[src/rtl/pipeline_hazard_unit.sv]
// pipeline_hazard_unit: stall, flush, forwarding and pipe-advance control for the five-stage core.
// Keeps shadow EX/MEM/WB destination slots and holds the pipe while a multi-cycle MEM access completes.
module pipeline_hazard_unit #(
   parameter int NB_ADDR     = 5,
   parameter int MEM_LATENCY = 1,
   parameter int NB_FWD_SEL  = 2
) (
   input  logic                  i_clock,
   input  logic                  i_reset,
   input  logic                  i_enable,
   input  logic                  i_step_mode,
   input  logic                  i_step,
   input  logic [NB_ADDR-1:0]    i_id_rs_addr,
   input  logic [NB_ADDR-1:0]    i_id_rt_addr,
   input  logic                  i_id_rs_used,
   input  logic                  i_id_rt_used,
   input  logic [NB_ADDR-1:0]    i_id_dst_addr,
   input  logic                  i_id_rf_wr_enb,
   input  logic                  i_id_is_load,
   input  logic                  i_id_mem_access,
   input  logic                  i_ex_branch_taken,
   output logic                  o_pc_enable,
   output logic                  o_if_id_enable,
   output logic                  o_id_ex_enable,
   output logic                  o_ex_mem_enable,
   output logic                  o_flush_if_id,
   output logic                  o_flush_id_ex,
   output logic [NB_FWD_SEL-1:0] o_fwd_rs_sel,
   output logic [NB_FWD_SEL-1:0] o_fwd_rt_sel,
   output logic                  o_busy
);
   localparam int NB_CNT = 4;
   typedef enum logic [1:0] {RUN, MEM_WAIT, HALT} state_t;
   typedef struct packed {
      logic               valid;
      logic [NB_ADDR-1:0] dst;
      logic               wr_enb;
      logic               is_load;
      logic               mem_access;
   } slot_t;
   state_t            state_q, state_d, eff_state;
   logic [NB_CNT-1:0] cnt_q, cnt_d;
   slot_t             ex_q, mem_q, wb_q, ex_d, mem_d, wb_d;
   logic              adv, run_adv, load_use, front_adv, flush_ex, enter_wait;

   function automatic logic hit(slot_t s, logic [NB_ADDR-1:0] a, logic used);
      return used & s.valid & s.wr_enb & (s.dst != '0) & (s.dst == a);
   endfunction

   // A load still in EX has no result yet, so it falls through to older slots.
   function automatic logic [NB_FWD_SEL-1:0] fwd(slot_t ex, slot_t mem, slot_t wb, logic [NB_ADDR-1:0] a, logic used);
      return (hit(ex, a, used) & ~ex.is_load) ? NB_FWD_SEL'(1) :
             hit(mem, a, used) ? NB_FWD_SEL'(2) :
             hit(wb, a, used)  ? NB_FWD_SEL'(3) : '0;
   endfunction

   always_comb begin
      adv             = i_enable & (~i_step_mode | i_step);
      eff_state       = (state_q == HALT) ? ((cnt_q != '0) ? MEM_WAIT : RUN) : state_q;
      run_adv         = adv & ~i_reset & (eff_state == RUN);
      load_use        = ex_q.is_load & (hit(ex_q, i_id_rs_addr, i_id_rs_used) | hit(ex_q, i_id_rt_addr, i_id_rt_used));
      front_adv       = run_adv & (i_ex_branch_taken | ~load_use);
      flush_ex        = run_adv & (i_ex_branch_taken | load_use);
      enter_wait      = run_adv & ex_q.valid & ex_q.mem_access & (MEM_LATENCY > 1);
      o_pc_enable     = front_adv;
      o_if_id_enable  = front_adv;
      o_id_ex_enable  = run_adv;
      o_ex_mem_enable = run_adv;
      o_flush_if_id   = run_adv & i_ex_branch_taken;
      o_flush_id_ex   = flush_ex;
      o_fwd_rs_sel    = i_reset ? '0 : fwd(ex_q, mem_q, wb_q, i_id_rs_addr, i_id_rs_used);
      o_fwd_rt_sel    = i_reset ? '0 : fwd(ex_q, mem_q, wb_q, i_id_rt_addr, i_id_rt_used);
      o_busy          = ~i_reset & (state_q != RUN);
      state_d         = eff_state;
      cnt_d           = cnt_q;
      if (!i_enable) begin
         state_d = HALT;
      end else if (eff_state == MEM_WAIT && adv) begin
         cnt_d   = cnt_q - NB_CNT'(1);
         state_d = (cnt_q == NB_CNT'(1)) ? RUN : MEM_WAIT;
      end else if (enter_wait) begin
         cnt_d   = NB_CNT'(MEM_LATENCY - 1);
         state_d = MEM_WAIT;
      end
      ex_d  = ex_q;
      mem_d = mem_q;
      wb_d  = wb_q;
      if (run_adv) begin
         wb_d  = mem_q;
         mem_d = ex_q;
         ex_d  = flush_ex ? '0 : {1'b1, i_id_dst_addr, i_id_rf_wr_enb, i_id_is_load, i_id_mem_access};
      end
   end

   always_ff @(posedge i_clock) begin
      if (i_reset) begin
         state_q <= RUN;
         cnt_q   <= '0;
         ex_q    <= '0;
         mem_q   <= '0;
         wb_q    <= '0;
      end else begin
         state_q <= state_d;
         cnt_q   <= cnt_d;
         ex_q    <= ex_d;
         mem_q   <= mem_d;
         wb_q    <= wb_d;
      end
   end
endmodule

[config.mk]
export PLATFORM = ihp-sg13g2
export DESIGN_NAME = pipeline_hazard_unit
export DESIGN_NICKNAME = d
export VERILOG_FILES = /design/src/rtl/pipeline_hazard_unit.sv
export SDC_FILE = /design/constraint.sdc
export NUM_CORES = 1
export LEC_CHECK = 0
export ABC_CLOCK_PERIOD_IN_PS = 1200
export BUFFER_PORTS_ARGS = -buffer_cell sg13g2_buf_4
export CAP_MARGIN = 20
export CORE_MARGIN = 18
export CORE_UTILIZATION = 30
export CTS_BUF_LIST = sg13g2_buf_4
export DETAILED_ROUTE_END_ITERATION = 10
export PLACE_DENSITY = 0.5
export RECOVER_POWER = 25
export SYNTH_ARGS = -nofsm -noshare
export SYNTH_HDL_FRONTEND = slang
export SYNTH_SLANG_ARGS = --single-unit
[constraint.sdc]
create_clock -name i_clock -period 1.2 [get_ports i_clock]
set_input_delay 0.12 -clock i_clock [delete_from_list [all_inputs] [get_ports i_clock]]
set_output_delay 0.12 -clock i_clock [all_outputs]
set_load 0.02 [all_outputs]
==> out/metrics.cfg, run 1 <==
[status]
outcome = finished, violations left
violations = setup timing

[clocking]
clk_pin_slew_worst_paths_ns = 0.05
cts_sinks = 28
cts_tree = built
cts_inserted_buffers = 5
clock_latency_ns = 0.20
clk_path_buf_depth = 2
cts_root_buf = buf_4
htreeDepth = 2

[logic_synthesis]
synth-main-ff-cell = dfrbpq_1
synth_cells = 210
ys_top_cells_by_area = dfrbpq_1 43%, nand2_1 9.7%, xor2_1 9.2%
synthTopCellsByCount = 42 x nand2_1, 28 x dfrbpq_1, 25 x a21oi_1
synth.distinct_cells = 28
syn-cell-area_mm2 = 0.003155
synth_top_cell_area_share = 0.4347
yosys_warnings = 1
syn_avg_cell_area_um2 = 15.02
synth-seq-cells = 28
synth.most_common_cell = nand2_1
yosysSeqAreaShare = 0.4347
synth.largest_area_cell = dfrbpq_1

[die]
die-area_mm2 = 0.01920
nWellTaps = 0
start_util = 0.3140
fp.dieW_um = 138.6
rows = 26
ios = 37
die_height_um = 138.6
core-area_mm2 = 0.01005

[timing]
period_needed_ns = 1.340
setup_viol = 32
relSlewSlack = 0.9158
hold_viol = 0
period_share = 1.117
skew_ns = 0.003021
drv_fanout = 0
worst_slack_ns = -0.1398
rsz0062_at_grt = yes
tightestPinTransition_ns = 0.2112
slew_violations = 0
fmax_ghz = 0.7464

[pwr]
total_power_mw = 1.891
ir_drop_mv = 4.335
total_leakage_power_nw = 357.4
power_density_mw_per_mm2 = 401.2

[setup_path]
required_ns = 1.08
worstPathMaxFanout = 6
arrival_ns = 1.22
r2r_cells = 9
critPathKind = reg -> out
cp-end-kind = primary output
critPathLaunchType = register

[detailed_routing]
drt_iter0_markers = 102
wl_metal4_um = 159
wl_metal3_um = 2939
ant_nets = 0
num_vias = 1704
dr.pass1.iters = 4
drc_errors = 0
metal2Wirelength_um = 4049
totalWireLength_um = 7148
wl_per_cell_um = 21.66
via_per_inst = 5.164

[min_path]
min_path_cells = 2
hold_class = in -> reg

[placed_design]
place_ws_ns = 0.01721
place_hpwl_um = 5487
port_buffers = 35
place.gp.congestion = 0.4986

[grt]
grt-busiest-layer = Metal2
grt_pass1_vias = 1797
antenna_found_initial = 0
grt_pass1_wl_um = 11120
gr-usage-all-layers = 0.05174
grt_overflow_total = 0
globalRoutemetal3Util = 0.07719
grt_start_max_net_pins = 8
groute.layer.metal2.usage = 0.1375
use_metal4 = 0

[final_layout]
n_antenna_cell = 0
nets = 358
drive_gt1_frac = 0.2909
area_growth_pct = 49.40

[job]
drv_cap = 0

==> routing by layer <==
metal	part of all wire	vias up
Metal1	-	954
Metal2	0.57	730
Metal3	0.41	20
Metal4	0.022	0
Metal5	0	-
==> worst paths after layout <==
| path | from | endpoint | slack (ns) |
|---|---|---|---|
| max reg2reg | cnt_q[1] | wb_q[6] | -0.10 |
| min | i_reset | mem_q[8] | 0.07 |
| max | cnt_q[1] | o_flush_id_ex | -0.14 |
| min reg2reg | wb_q[8] | wb_q[8] | 0.31 |
==> registers in the layout, summed over array words and instances, names as in the netlist <==
register  flops
mem_q         7
cnt_q         4
wb_q          7
ex_q          8
state_q       2
==> where the power goes <==
| group | internal, mW | total [mW] | switching, mW |
|---|---|---|---|
| Clock | 0.154 | 0.348 | 0.194 |
| Combinational | 0.135 | 0.250 | 0.114 |
| Sequential | 1.28 | 1.29 | 0.0123 |
| Total | 1.57 | 1.89 | 0.320 |
==> through the flow <==
| step | std cells | setup TNS, ns | cell area [µm²] | hold WS [ns] | util |
|---|---|---|---|---|---|
| 6_report | 330 | -2.481 | 4714 | 0.06884 | 0.4691 |
| 4_1_cts | 325 | -2.434 | 4580 | 0.06169 | 0.4558 |
| 3_5_place_dp | 293 | 0 | 4064 | 0.2775 | 0.4045 |
| 3_3_place_gp | 293 | 0 | 4064 | 0.2793 | 0.4045 |
| 5_1_grt | 330 | -4.875 | 4714 | 0.05713 | 0.4691 |
| 2_1_floorplan | 237 | -0.09052 | 3382 | 0.1949 | - |
==> worst max-delay path, cell delays in order, from the launching register on <==
cell and delay, ns:
dfrbpq_1 0.18, or4_1 0.22, a221oi_1 0.19, nand2_2 0.13
inv_4 0.05, buf_8 0.08, and2_2 0.10, buf_8 0.07
==> layout make-up <==
class | instances | area (µm²)
Clock buffer | 5 | 72.58
Fill cell | 635 | 5334
Inverter | 5 | 32.66
Multi-Input combinational cell | 168 | 1805
Sequential cell | 28 | 1395
Tie cell | 28 | 203.2
Timing Repair Buffer | 96 | 1205
==> placed cells by master (no fill, tap or decap), types with 3 or more instances in the layout <==
| master | n |
|---|---|
| and4_1 | 4 |
| dfrbpq_2 | 13 |
| buf_1 | 42 |
| nor2_2 | 3 |
| o21ai_1 | 11 |
| nand3_1 | 9 |
| tiehi | 28 |
| inv_1 | 4 |
| buf_8 | 17 |
| xnor2_1 | 12 |
| xor2_1 | 20 |
| buf_4 | 35 |
| nand2_1 | 40 |
| a21oi_1 | 18 |
| nand4_1 | 3 |
| nor4_2 | 6 |
| nand2_2 | 3 |
| a21oi_2 | 7 |
| dfrbpq_1 | 15 |
| buf_2 | 7 |
| nor2_1 | 12 |
==> cells by family after synthesis <==
kind of cell | after synthesis | share of synthesized area
and+or+nand+nor | 97 | 0.2662
AOI/OAI and AO/OA | 39 | 0.1161
xor gates and xnor gates | 32 | 0.1472
DFF | 28 | 0.4347
buffers and inverters | 13 | 0.03335
other | 1 | 0.002300
==> what timing repair did <==
action,4_1_cts,5_1_grt
gates resized for setup,43,19
setup buffers,27,6
hold buffers,0,0
endpoints found under the setup margin,12,32
pin swaps,13,14
cloned,0,0
No activity file was read; power rests on OpenSTA's default activity.
==> inputs of run 2 (changes only) <==
--- a/config.mk
+++ b/config.mk
@@ -14,6 +14,7 @@
 export DETAILED_ROUTE_END_ITERATION = 10
 export PLACE_DENSITY = 0.5
 export RECOVER_POWER = 25
+export REMOVE_ABC_BUFFERS = 1
 export SYNTH_ARGS = -nofsm -noshare
 export SYNTH_HDL_FRONTEND = slang
 export SYNTH_SLANG_ARGS = --single-unit
==> out/metrics.cfg, run 2 (synthesis gave the netlist of run 1 again) <==
[status]
outcome = finished, violations left  ; unchanged
violations = setup timing  ; unchanged

[grt]
gr-usage-all-layers = 0.05033  ; was 0.05174
grt_pass1_wl_um = 11130  ; was 11120 µm
grt_overflow_total = 0  ; unchanged
grt_start_max_net_pins = 9  ; was 8
grt_pass1_vias = 1809  ; was 1797
antenna_found_initial = 0  ; unchanged

[final_layout]
n_antenna_cell = 0  ; unchanged
area_growth_pct = 41.58  ; was 49.40%
final_common_cell = buf_4  ; was buf_1
final_cell_mix = 39 x buf_4, 38 x nand2_1, 33 x buf_1  ; was 42 x buf_1, 40 x nand2_1, 35 x buf_4
top_regs = ex_q x8, mem_q x7, wb_q x7  ; unchanged
drive_gt1_frac = 0.2748  ; was 0.2909
fin_cells = 313  ; was 330
nets = 341  ; was 358
n_fill_cell = 644  ; was 635
largest_reg_flops = 8  ; unchanged
top_register = ex_q  ; unchanged

[clocking]
postCtsHoldBufs = 0  ; unchanged
clk_pin_slew_worst_paths_ns = 0.05  ; about the same
cts_inserted_buffers = 5  ; unchanged
clock_latency_ns = 0.20  ; about the same
cts_tree = built  ; unchanged
htreeDepth = 2  ; unchanged
clk_path_buf_depth = 2  ; unchanged
cts_sinks = 28  ; unchanged
cts_root_buf = buf_4  ; unchanged

[min_path]
min_path_cells = 2  ; unchanged
hold_class = in -> reg  ; unchanged

[pwr]
p_int_mw = 1.550  ; was 1.571 mW
clkPwrFrac = 0.188  ; was 0.184
pwr-share-seq = 0.692  ; was 0.684
switching_share = 0.1709  ; was 0.1691
power.share.combinational = 0.120  ; was 0.132
total_power_mw = 1.870  ; was 1.891 mW
total_leakage_power_nw = 368.2  ; was 357.4 nW
switchingPower_mw = 0.3195  ; was 0.3198 mW
ir_drop_mv = 4.295  ; was 4.335 mV
power_density_mw_per_mm2 = 418.6  ; was 401.2 mW/mm²

[detailed_routing]
num_vias = 1642  ; was 1704
dr.pass1.iters = 4  ; unchanged
drt_iter0_markers = 64  ; was 102
totalWireLength_um = 6849  ; was 7148 µm
via_per_inst = 5.246  ; was 5.164
wl_metal3_um = 3062  ; was 2939 µm
wl_metal4_um = 16  ; was 159 µm
metal2Wirelength_um = 3771  ; was 4049 µm
ant_nets = 0  ; unchanged
drc_errors = 0  ; unchanged
wl_per_cell_um = 21.88  ; was 21.66 µm
highest_layer = Metal4  ; unchanged

[die]
core-area_mm2 = 0.01005  ; unchanged
ios = 37  ; unchanged
die-area_mm2 = 0.01920  ; unchanged
nWellTaps = 0  ; unchanged
start_util = 0.3140  ; unchanged
die_height_um = 138.6  ; unchanged
rows = 26  ; unchanged
fp.dieW_um = 138.6  ; unchanged

[placed_design]
port_buffers = 35  ; unchanged
place_hpwl_um = 5297  ; was 5487 µm
dpl.cell_count = 285  ; was 293
place.gp.congestion = 0.5182  ; was 0.4986

[timing]
worst_slack_ns = -0.1231  ; was -0.1398 ns
rsz0062_at_grt = yes  ; unchanged
fmax_ghz = 0.7558  ; was 0.7464 GHz
skew_ns = 0.004399  ; was 0.003021 ns
setup_viol = 29  ; was 32
tightestPinTransition_ns = 0.2114  ; was 0.2112 ns
drv_fanout = 0  ; unchanged
slew_violations = 0  ; unchanged
period_share = 1.103  ; was 1.117
relSlewSlack = 0.9157  ; was 0.9158
hold_viol = 0  ; unchanged
period_needed_ns = 1.323  ; was 1.340 ns

[setup_path]
cp-end-kind = primary output  ; unchanged
arrival_ns = 1.20  ; was 1.22 ns
critPathLaunchType = register  ; unchanged
worstPathMaxFanout = 3  ; was 6
critPathKind = reg -> out  ; unchanged
r2r_cells = 10  ; was 9
required_ns = 1.08  ; about the same

[job]
drv_cap = 0  ; unchanged

[run 2: cell types whose count changed in the layout (fill, tap and decap cells not counted), sizes merged]
cell and change:
buf -17
[run 2: power by group through the flow]
| stage | clock network (mW) | registers [mW] | logic, mW |
|---|---|---|---|
| 2_1_floorplan | 0 | 1.31 | 0.0834 |
| 3_3_place_gp | 0 | 1.31 | 0.193 |
| 3_5_place_dp | 0 | 1.31 | 0.193 |
| 4_1_cts | 0.372 | 1.29 | 0.216 |
| 5_1_grt | 0.407 | 1.29 | 0.246 |
| 6_report | 0.351 | 1.29 | 0.224 |
[run 2: critical path: stages (launching register included)]
cell and delay, ns:
dfrbpq_1 0.19, or4_1 0.22, a221oi_1 0.19, nand2_2 0.10, buf_4 0.09, inv_4 0.03
and2_1 0.11, buf_8 0.09
[run 2: cell type report]
class	instances	area, µm²	share of cell area
clock buffers	5	72.58	0.01625
inverters	5	32.66	0.007311
multi-input cells	168	1807	0.4046
flip-flops and latches	28	1393	0.3119
tie cells	28	203.2	0.04549
repair buffers	79	958.0	0.2145
[run 2: layer usage]
layer	global-route usage	vias up
Metal1	-	920
Metal2	0.1214	715
Metal3	0.08431	7
Metal4	0	0
Metal5	0	-
[run 2: through the flow]
| stage | hold WS, ns | util | area (µm²) | TNS (ns) | worst slack, ns |
|---|---|---|---|---|---|
| finish | 0.08030 | 0.4446 | 4467 | -2.054 | -0.1231 |
| global route | 0.06932 | 0.4446 | 4467 | -5.168 | -0.2203 |
| CTS | 0.07048 | 0.4328 | 4349 | -1.868 | -0.1305 |
| detailed placement | 0.2847 | 0.3949 | 3968 | 0 | 0.007828 |
| global placement | 0.2833 | 0.3949 | 3968 | 0 | 0.0005470 |
| floorplan | 0.1727 | - | 3275 | -3.834 | -0.2034 |
[run 2: worst paths after layout]
| check | endpoint | slack [ns] | startpoint |
|---|---|---|---|
| max reg2reg | cnt_q[1] | -0.11 | cnt_q[1] |
| min reg2reg | ex_q[1] | 0.31 | ex_q[1] |
| max | o_flush_id_ex | -0.12 | cnt_q[1] |
| min | state_q[1] | 0.08 | i_enable |
[run 2: timing repair]
action / 4_1_cts / 5_1_grt
gates resized for setup: 35 / 12
setup buffers: 16 / 10
endpoints found under the setup margin: 10 / 32
pin swaps: 19 / 19
==> inputs of run 3 (changes only) <==
--- a/config.mk
+++ b/config.mk
@@ -12,9 +12,11 @@
 export CORE_UTILIZATION = 30
 export CTS_BUF_LIST = sg13g2_buf_4
 export DETAILED_ROUTE_END_ITERATION = 10
-export PLACE_DENSITY = 0.5
+export MAX_ROUTING_LAYER = Metal4
+export PLACE_DENSITY_LB_ADDON = 0.2
 export RECOVER_POWER = 25
 export REMOVE_ABC_BUFFERS = 1
+export SLEW_MARGIN = 30
 export SYNTH_ARGS = -nofsm -noshare
 export SYNTH_HDL_FRONTEND = slang
 export SYNTH_SLANG_ARGS = --single-unit
==> out/metrics.cfg, run 3 (synthesis gave the netlist of run 1 again) <==
[timing]
rsz0062_at_grt = yes  ; unchanged
slew_violations = 0  ; unchanged
hold_viol = 0  ; unchanged
setup_viol = 25  ; was 29
tightestPinTransition_ns = 0.2083  ; was 0.2114 ns
skew_ns = 0.003012  ; was 0.004399 ns
period_needed_ns = 1.331  ; was 1.323 ns
drv_fanout = 0  ; unchanged
relSlewSlack = 0.9169  ; was 0.9157
hold_slack_ns = 0.08564  ; was 0.08030 ns
period_share = 1.109  ; was 1.103
fmax_ghz = 0.7515  ; was 0.7558 GHz
worst_slack_ns = -0.1306  ; was -0.1231 ns

[die]
nWellTaps = 0  ; unchanged
die-area_mm2 = 0.01920  ; unchanged
fp.dieW_um = 138.6  ; unchanged
core-area_mm2 = 0.01005  ; unchanged
die_height_um = 138.6  ; unchanged
rows = 26  ; unchanged
start_util = 0.3140  ; unchanged
ios = 37  ; unchanged

[final_layout]
final_common_cell = nand2_1  ; was buf_4
multi_input_area_mm2 = 0.001794  ; was 0.001807 mm²
register_area_mm2 = 0.001395  ; was 0.001393 mm²
top_register = ex_q  ; unchanged
top_regs = ex_q x8, mem_q x7, wb_q x7  ; unchanged
fin_cells = 309  ; was 313
nets = 337  ; was 341
finalCoreUtilization = 0.4402  ; was 0.4446
largest_reg_flops = 8  ; unchanged
n_antenna_cell = 0  ; unchanged
n_fill_cell = 648  ; was 644
final_cell_mix = 41 x nand2_1, 38 x buf_4, 28 x tiehi, 28 x buf_1  ; was 39 x buf_4, 38 x nand2_1, 33 x buf_1
area_growth_pct = 40.20  ; was 41.58%
drive_gt1_frac = 0.2751  ; was 0.2748

[detailed_routing]
drc_errors = 0  ; unchanged
totalWireLength_um = 6683  ; was 6849 µm
drt_iter0_markers = 68  ; was 64
ant_nets = 0  ; unchanged
wl_per_cell_um = 21.63  ; was 21.88 µm
num_vias = 1685  ; was 1642
dr.pass1.iters = 4  ; unchanged
via_per_inst = 5.453  ; was 5.246

[placed_design]
port_buffers = 35  ; unchanged
place.gp.congestion = 0.6305  ; was 0.5182
place_ws_ns = -0.0005297  ; was 0.007828 ns
place_hpwl_um = 5231  ; was 5297 µm
dpl.cell_count = 287  ; was 285

[setup_path]
worstPathMaxFanout = 4  ; was 3
critPathLaunchType = register  ; unchanged
timing.rr.start = cnt_q[3]  ; was cnt_q[1]
ff2ff_setup_slack_ns = -0.10  ; was -0.11 ns
cp-end-kind = primary output  ; unchanged
r2r_cells = 9  ; was 10
required_ns = 1.08  ; about the same
arrival_ns = 1.21  ; was 1.20 ns
critPathKind = reg -> out  ; unchanged
reg2reg_to = ex_q[7]  ; was cnt_q[1]

[grt]
grt_overflow_total = 0  ; unchanged
antenna_found_initial = 0  ; unchanged
use_metal4 = 0  ; unchanged
groute.layer.metal2.usage = 0.1119  ; was 0.1214
grt_pass1_wl_um = 10610  ; was 11130 µm
globalRoutemetal3Util = 0.08394  ; was 0.08431
gr-usage-all-layers = 0.06715  ; was 0.05033
grt_pass1_vias = 1780  ; was 1809
grt-busiest-layer = Metal2  ; unchanged
grt_start_max_net_pins = 9  ; unchanged

[pwr]
ir_drop_mv = 6.151  ; was 4.295 mV
power_density_mw_per_mm2 = 422.2  ; was 418.6 mW/mm²
total_leakage_power_nw = 370.8  ; was 368.2 nW

[status]
outcome = finished, violations left  ; unchanged
violations = setup timing  ; unchanged

[clocking]
cts_sinks = 28  ; unchanged
cts_tree = built  ; unchanged
clock_latency_ns = 0.20  ; about the same
clk_path_buf_depth = 2  ; unchanged
cts_inserted_buffers = 5  ; unchanged
clk_pin_slew_worst_paths_ns = 0.05  ; about the same
htreeDepth = 2  ; unchanged
cts_root_buf = buf_4  ; unchanged

[min_path]
min_path_cells = 2  ; unchanged
worstHoldStart = i_enable  ; unchanged
whs_endpoint = state_q[1]  ; unchanged
hold_class = in -> reg  ; unchanged

[job]
drv_cap = 0  ; unchanged

## run 3: changes by cell type in the layout (fill, tap and decap cells not counted), sizes merged
cell,change
buf,-4
## run 3: cell type report
class / instances / area share
Inverter: 5 / 0.007383
Tie cell: 28 / 0.04594
Sequential cell: 28 / 0.3154
Timing Repair Buffer: 75 / 0.2092
Clock buffer: 5 / 0.01641
Multi-Input combinational cell: 168 / 0.4057
## run 3: how the worst max path moves through the flow
stage	start	to
after floorplan	cnt_q[0]	ex_q[1]
after global placement	ex_q[3]	ex_q[6]
after detailed placement	cnt_q[3]	o_if_id_enable
after CTS	cnt_q[3]	o_id_ex_enable
after global routing	cnt_q[3]	o_flush_id_ex
final	cnt_q[3]	o_flush_id_ex
## run 3: metal layers
metal   wire [µm]  part of all wire  up-vias
Metal1          -                 -      914
Metal2       3406              0.51      757
Metal3       3234              0.48       14
Metal4         42            0.0063        0
Metal5          0                 0        -
## run 3: timing repair
action / CTS / global route
setup buffers: 11 / 6
cloned: 0 / 0
resized for setup: 33 / 13
hold buffers: 0 / 0
endpoints found under the setup margin: 14 / 32
pin swaps: 18 / 14
## run 3: stage by stage
| stage | power [mW] | setup TNS, ns | cell area [µm²] |
|---|---|---|---|
| finish | 1.868 | -1.485 | 4424 |
| global route | 1.942 | -4.205 | 4424 |
| CTS | 1.872 | -1.226 | 4293 |
| detailed placement | 1.503 | -0.0005297 | 3975 |
| global placement | 1.501 | 0 | 3975 |
| floorplan | 1.388 | -3.834 | 3275 |
## run 3: report_power, final
group          internal (mW)  switching, mW
clock network          0.154          0.195
registers               1.28         0.0126
logic                  0.115          0.110
## run 3: worst max-delay path, stage by stage (launching register included)
cell	delay, ns
dfrbpq_1	0.19
or4_1	0.22
a221oi_1	0.20
nand2_2	0.10
buf_4	0.09
inv_4	0.04
and2_2	0.11
buf_8	0.08
